### src/rtl/rsa_core.sv
// rsa_core: small RSA engine for 8-bit prime pairs.
// It derives n, e and d in three start-sequenced phases (key generation,
// inverse, cipher), then raises one 16-bit word to e (encryptor) or d
// (decryptor) modulo n using right-to-left square-and-multiply.
module rsa_core #(
    parameter int InstructionSelector = 1
) (
    input  logic        clk,
    input  logic        rst_n,
    input  logic [15:0] Input,
    input  logic [7:0]  firstPrimeNumber,
    input  logic [7:0]  secondPrimeNumber,
    input  logic        start,
    input  logic        start1,
    input  logic        start2,
    output logic [7:0]  encryptionKey,
    output logic [15:0] n,
    output logic [15:0] decryptionKey,
    output logic [15:0] Output,
    output logic        fin1,
    output logic        finish
);

    typedef enum logic [2:0] {
        IDLE, KEYGEN, KEYDONE, INV, INVDONE, EXP, DONE
    } state_t;

    state_t             state_q;
    logic               startPrev_q, start1Prev_q, start2Prev_q;
    logic [15:0]        n_q, phi_q;
    logic [7:0]         eKey_q, eCand_q;
    logic [15:0]        gcdA_q, gcdB_q;
    logic [15:0]        r0_q, r1_q;
    logic signed [17:0] t0_q, t1_q;
    logic [15:0]        dKey_q;
    logic [15:0]        base_q, res_q, exp_q;
    logic               sqPhase_q;
    logic [15:0]        out_q;
    logic               fin1_q, finish_q;

    logic               startRise, start1Rise, start2Rise;
    logic [15:0]        pMinus_d, qMinus_d, phiIn_d, nIn_d;
    logic [15:0]        gcdRem_d, quot_d, rem_d;
    logic signed [17:0] quotS_d, tNext_d;
    logic [15:0]        dFinal_d, expKey_d, inRed_d, mulA_d, modProd_d;
    logic [31:0]        prod_d;
    logic [7:0]         eCandNext_d;

    // Each start input only counts on its rising edge, so a held level is a single request.
    always_comb begin
        startRise  = start  & ~startPrev_q;
        start1Rise = start1 & ~start1Prev_q;
        start2Rise = start2 & ~start2Prev_q;
    end

    // Datapath arithmetic: key derivation, one Euclid step, one extended-Euclid step, one modular multiply.
    always_comb begin
        pMinus_d    = {8'b0, firstPrimeNumber} - 16'd1;
        qMinus_d    = {8'b0, secondPrimeNumber} - 16'd1;
        phiIn_d     = pMinus_d * qMinus_d;
        nIn_d       = {8'b0, firstPrimeNumber} * {8'b0, secondPrimeNumber};
        eCandNext_d = eCand_q + 8'd2;
        gcdRem_d    = (gcdB_q == 16'd0) ? 16'd0 : gcdA_q % gcdB_q;
        quot_d      = (r1_q == 16'd0) ? 16'd0 : r0_q / r1_q;
        rem_d       = (r1_q == 16'd0) ? 16'd0 : r0_q % r1_q;
        quotS_d     = signed'({2'b00, quot_d});
        tNext_d     = t0_q - quotS_d * t1_q;
        dFinal_d    = t0_q[15:0] + (t0_q[17] ? phi_q : 16'd0);
        expKey_d    = (InstructionSelector != 0) ? {8'b0, eKey_q} : dKey_q;
        inRed_d     = (n_q == 16'd0) ? 16'd0 : Input % n_q;
        mulA_d      = sqPhase_q ? base_q : res_q;
        prod_d      = {16'b0, mulA_d} * {16'b0, base_q};
        modProd_d   = (n_q == 16'd0) ? 16'd0 : 16'(prod_d % {16'b0, n_q});
    end

    // Main sequencer: accepts start requests in the resting states and runs each iterative phase.
    always_ff @(posedge clk) begin
        if (!rst_n) begin
            state_q      <= IDLE;
            startPrev_q  <= 1'b0;
            start1Prev_q <= 1'b0;
            start2Prev_q <= 1'b0;
            n_q          <= 16'd0;
            phi_q        <= 16'd0;
            eKey_q       <= 8'd0;
            eCand_q      <= 8'd0;
            gcdA_q       <= 16'd0;
            gcdB_q       <= 16'd0;
            r0_q         <= 16'd0;
            r1_q         <= 16'd0;
            t0_q         <= 18'sd0;
            t1_q         <= 18'sd0;
            dKey_q       <= 16'd0;
            base_q       <= 16'd0;
            res_q        <= 16'd0;
            exp_q        <= 16'd0;
            sqPhase_q    <= 1'b0;
            out_q        <= 16'd0;
            fin1_q       <= 1'b0;
            finish_q     <= 1'b0;
        end else begin
            startPrev_q  <= start;
            start1Prev_q <= start1;
            start2Prev_q <= start2;
            case (state_q)
                IDLE, KEYDONE, INVDONE, DONE: begin
                    if (startRise) begin
                        n_q      <= nIn_d;
                        fin1_q   <= 1'b0;
                        finish_q <= 1'b0;
                        if (firstPrimeNumber < 8'd2 || secondPrimeNumber < 8'd2) begin
                            eKey_q  <= 8'd0;
                            phi_q   <= 16'd0;
                            state_q <= KEYDONE;
                        end else begin
                            phi_q   <= phiIn_d;
                            eCand_q <= 8'd3;
                            gcdA_q  <= phiIn_d;
                            gcdB_q  <= 16'd3;
                            state_q <= KEYGEN;
                        end
                    end else if (start1Rise && state_q != IDLE) begin
                        if (eKey_q == 8'd0) begin
                            dKey_q  <= 16'd0;
                            fin1_q  <= 1'b1;
                            state_q <= INVDONE;
                        end else begin
                            r0_q    <= phi_q;
                            r1_q    <= {8'b0, eKey_q};
                            t0_q    <= 18'sd0;
                            t1_q    <= 18'sd1;
                            state_q <= INV;
                        end
                    end else if (start2Rise && (state_q == INVDONE || state_q == DONE)) begin
                        finish_q  <= 1'b0;
                        base_q    <= inRed_d;
                        res_q     <= (n_q <= 16'd1) ? 16'd0 : 16'd1;
                        exp_q     <= expKey_d;
                        sqPhase_q <= 1'b0;
                        state_q   <= EXP;
                    end
                end
                KEYGEN: begin
                    if (gcdB_q != 16'd0) begin
                        gcdA_q <= gcdB_q;
                        gcdB_q <= gcdRem_d;
                    end else if (gcdA_q == 16'd1) begin
                        eKey_q  <= eCand_q;
                        state_q <= KEYDONE;
                    end else if (eCand_q == 8'd255) begin
                        eKey_q  <= 8'd0;
                        state_q <= KEYDONE;
                    end else begin
                        eCand_q <= eCandNext_d;
                        gcdA_q  <= phi_q;
                        gcdB_q  <= {8'b0, eCandNext_d};
                    end
                end
                INV: begin
                    if (r1_q == 16'd0) begin
                        dKey_q  <= dFinal_d;
                        fin1_q  <= 1'b1;
                        state_q <= INVDONE;
                    end else begin
                        r0_q <= r1_q;
                        r1_q <= rem_d;
                        t0_q <= t1_q;
                        t1_q <= tNext_d;
                    end
                end
                EXP: begin
                    if (!sqPhase_q) begin
                        if (exp_q == 16'd0) begin
                            out_q    <= res_q;
                            finish_q <= 1'b1;
                            state_q  <= DONE;
                        end else begin
                            if (exp_q[0]) begin
                                res_q <= modProd_d;
                            end
                            sqPhase_q <= 1'b1;
                        end
                    end else begin
                        base_q    <= modProd_d;
                        exp_q     <= exp_q >> 1;
                        sqPhase_q <= 1'b0;
                    end
                end
                default: state_q <= IDLE;
            endcase
        end
    end

    assign encryptionKey = eKey_q;
    assign n             = n_q;
    assign decryptionKey = dKey_q;
    assign Output        = out_q;
    assign fin1          = fin1_q;
    assign finish        = finish_q;

endmodule

### config.mk
export PLATFORM = asap7
export DESIGN_NAME = rsa_core
export DESIGN_NICKNAME = d
export VERILOG_FILES = /design/src/rtl/rsa_core.sv
export SDC_FILE = /design/constraint.sdc
export NUM_CORES = 2
export LEC_CHECK = 0
export BUFFER_PORTS_ARGS = -buffer_cell BUFx2_ASAP7_75t_R
export CAP_MARGIN = 20
export CORE_MARGIN = 2.5
export CORE_UTILIZATION = 45
export CORNER = TC
export DETAILED_ROUTE_END_ITERATION = 6
export SLEW_MARGIN = 5
export SYNTH_ARGS = -nofsm -noshare
export SYNTH_HDL_FRONTEND = slang
export SYNTH_SLANG_ARGS = --single-unit
### constraint.sdc
# times in ps, capacitances in fF
create_clock -name clk -period 11910 [get_ports clk]
set_clock_uncertainty 10 [all_clocks]
set_input_delay 1786.5 -clock clk [delete_from_list [all_inputs] [get_ports clk]]
set_output_delay 1786.5 -clock clk [all_outputs]
set_load 0.5 [all_outputs]
==> impl_metrics.yaml <==
finish:
  layout_commonest_cell: "XNOR2x2"
  nFillCells: 15596
  layout_common_cells: "XNOR2x2, INVx1, AND2x2, MAJx2, NAND2x1"
  final_cell_area_um2: 1360
  syn2layout_area_growth_pct: -2.66
  drive_gt1_frac: 0.512
  num_antenna_cells: 0
  nNetsFinal: 11677
  utilization: 0.441
floorplan:
  die_w_um: 60.7
  io_pins: 95
  placementRows: 205
  die_height_um: 60.7
  die_area_um2: 3690
  core_area_um2: 3080
  start_util: 0.454
timing:
  relSlewSlack: 0.201
  finalSetupViolCount: 0
  worstMarginPinSlew_ps: 256
  period_minus_slack_ps: 11056
  finalHoldViolations: 0
  fin_setup_tns_ps: 0
  slew_viol_final: 0
  rsz0062_at_grt: "false"
  fmax_mhz: 90.4
  fin_ws_ps: 854
  period_share: 0.928
synth:
  synthCells: 11670
  syn_nets: 12188
  synth-seq-cells: 229
  ys.warnings.count: 1
  synthFlopType: "DFFHQNx1"
  synth_area_per_cell_um2: 0.120
  syn_area_um2: 1400
  netlist-cell-type-count: 74
  async_flop_share: 0
  yosysSeqAreaShare: 0.0478
global_routing:
  grt_pass1_vias: 93351
  grt_overflow: 0
  grt_pass1_wl_um: 53400
  grt.total_usage: 0.112
  grt_max_degree: 138
clock_tree:
  cts_tree: "done"
  clock-sinks: 229
  post-cts-setup-buffers: 0
  cts_buffer_depth: 3
  clk_latency_ps: 80
  cts.root.buffer_cell: "BUFx16f"
  numCtsBuffers: 17
  holdBufCountCts: 0
  cts.htree.levels: 1
  cts_resized: 0
  clk_pin_slew_ps: 18
critical_path:
  critical_path_class: "flop to flop"
  cpMaxStageDelayCell: "DFFHQNx1"
  critPathMaxFanout: 41
  end_kind: "flop"
  required_ps: 11966
  cp-start-kind: "flop"
  cpPeakStageDelay_ps: 137
  crit_top_cell: "FAx1"
  cp.arrival_ps: 11112
detailed_routing:
  drt-initial-drc-count: 2179
  wl_per_cell_um: 3.05
  wl_um: 36000
  viasPerCell: 8.81
  antenna_left: 0
  dr.pass1.iters: 5
  dr_total_vias: 103850
  drc: 0
placement:
  io_buffers: 94
  gp_congestion: 0.618
  dpl.hpwl_um: 28700
  pre_cts_ws_ps: 1016
  detailed_place.area_um2: 1350
job:
  max_cap_violations: 0
run_status:
  outcome: "finished clean"
min_path:
  hp-class: "flop to flop"
## routing by layer
metal	share of wire	wire length (um)	vias up	track usage
M7	0.0015	53	-	0.00140
M5	0.017	622	6	0.0115
M1	-	-	37571	-
M3	0.51	18500	5943	0.245
M2	0.37	13300	59954	0.259
M6	0.00017	6	6	0.000167
M4	0.098	3530	370	0.0201
## layout make-up
cell class                 count  area, um2  share of cell area
clock buffer                  21       7.51             0.00552
clock inverter                 9       2.39             0.00176
inverter                    1015       45.0              0.0331
multi-input combinational   9683       1200               0.883
sequential                   229       67.2              0.0494
tap                          617       18.0              0.0132
timing repair buffer         213       18.6              0.0137
## sequential cells by signal, indices dropped and copies added, names as in the netlist
register and cells:
gcdB_q 16, start2Prev_q 1, phi_q 16, t1_q 18, base_q 16, encryptionKey 8
res_q 16, Output 16, sqPhase_q 1, decryptionKey 16, startPrev_q 1, r1_q 16
gcdA_q 16, fin1 1, state_q 3, finish 1, eCand_q 8, n 16
r0_q 16, start1Prev_q 1, exp_q 8, t0_q 18
## worst paths after layout
kind	slack (ps)	end	start	depth (start not counted)
setup reg to reg	854	base_q[6]	base_q[1]	275
hold reg to reg	48	eCand_q[0]	eCand_q[0]	1
setup / recovery	854	base_q[6]	base_q[1]	275
hold / removal	48	eCand_q[0]	eCand_q[0]	1
## per-stage QoR
stage	instances	hold WS, ps
global route	11787	49.9
CTS	11786	47.9
global placement	11756	47.0
detailed placement	11756	47.7
finish	11787	47.7
floorplan	11670	45.4
## cell families after synthesis
logic type | share of synthesized area
buf+inv | 0.0923
compound gates | 0.225
simple gates | 0.264
flops | 0.0478
xor+xnor | 0.225
fa+ha+maj | 0.146
## synthesized netlist by cell type, types with 32 or more instances
cell type | n | share of area
XNOR2x2 | 1462 | 0.17
INVx1 | 1001 | 0.031
AND2x2 | 765 | 0.048
MAJx2 | 740 | 0.069
NAND2x1 | 651 | 0.041
NOR2x1 | 604 | 0.038
AO21x1 | 562 | 0.035
OA21x2 | 541 | 0.040
FAx1 | 481 | 0.070
XOR2x2 | 405 | 0.046
AND3x1 | 397 | 0.025
OR2x2 | 363 | 0.023
OA211x2 | 324 | 0.027
BUFx2 | 320 | 0.017
OR3x1 | 268 | 0.017
AOI21x1 | 238 | 0.020
DFFHQNx1 | 229 | 0.048
OAI21x1 | 189 | 0.016
BUFx6f | 150 | 0.016
BUFx4f | 119 | 0.0099
BUFx8 | 105 | 0.013
NAND3x1 | 102 | 0.012
AND4x1 | 100 | 0.0073
AO21x2 | 87 | 0.0064
OAI22x1 | 83 | 0.0087
AO211x2 | 77 | 0.013
XNOR2x1 | 75 | 0.0094
AND5x1 | 74 | 0.0062
OA31x2 | 74 | 0.012
AND3x2 | 72 | 0.0053
AOI211x1 | 67 | 0.0084
OR2x4 | 66 | 0.0055
AND4x2 | 63 | 0.0053
MAJx3 | 63 | 0.0066
OR4x1 | 63 | 0.0046
NOR3x1 | 51 | 0.0059
AND2x4 | 50 | 0.0052
AO221x1 | 49 | 0.0051
AO32x1 | 43 | 0.0036
AO22x1 | 42 | 0.0039
AOI22x1 | 41 | 0.0043
OR5x1 | 36 | 0.0030
AO31x2 | 35 | 0.0058
AO221x2 | 32 | 0.0037
## worst max-delay path, delay by kind of cell, from the launching register on
| kind | cells | cell delay [ps] |
|---|---|---|
| AOI/OAI and AO/OA | 125 | 5168 |
| and+or+nand+nor | 70 | 2758 |
| adders and majority gates | 30 | 1213 |
| xor gates and xnor gates | 28 | 1056 |
| buffers and inverters | 22 | 517 |
| DFF | 1 | 137 |
Power is not shown: default switching activity piles up to over one toggle a cycle in this logic, so the estimate is an artifact.
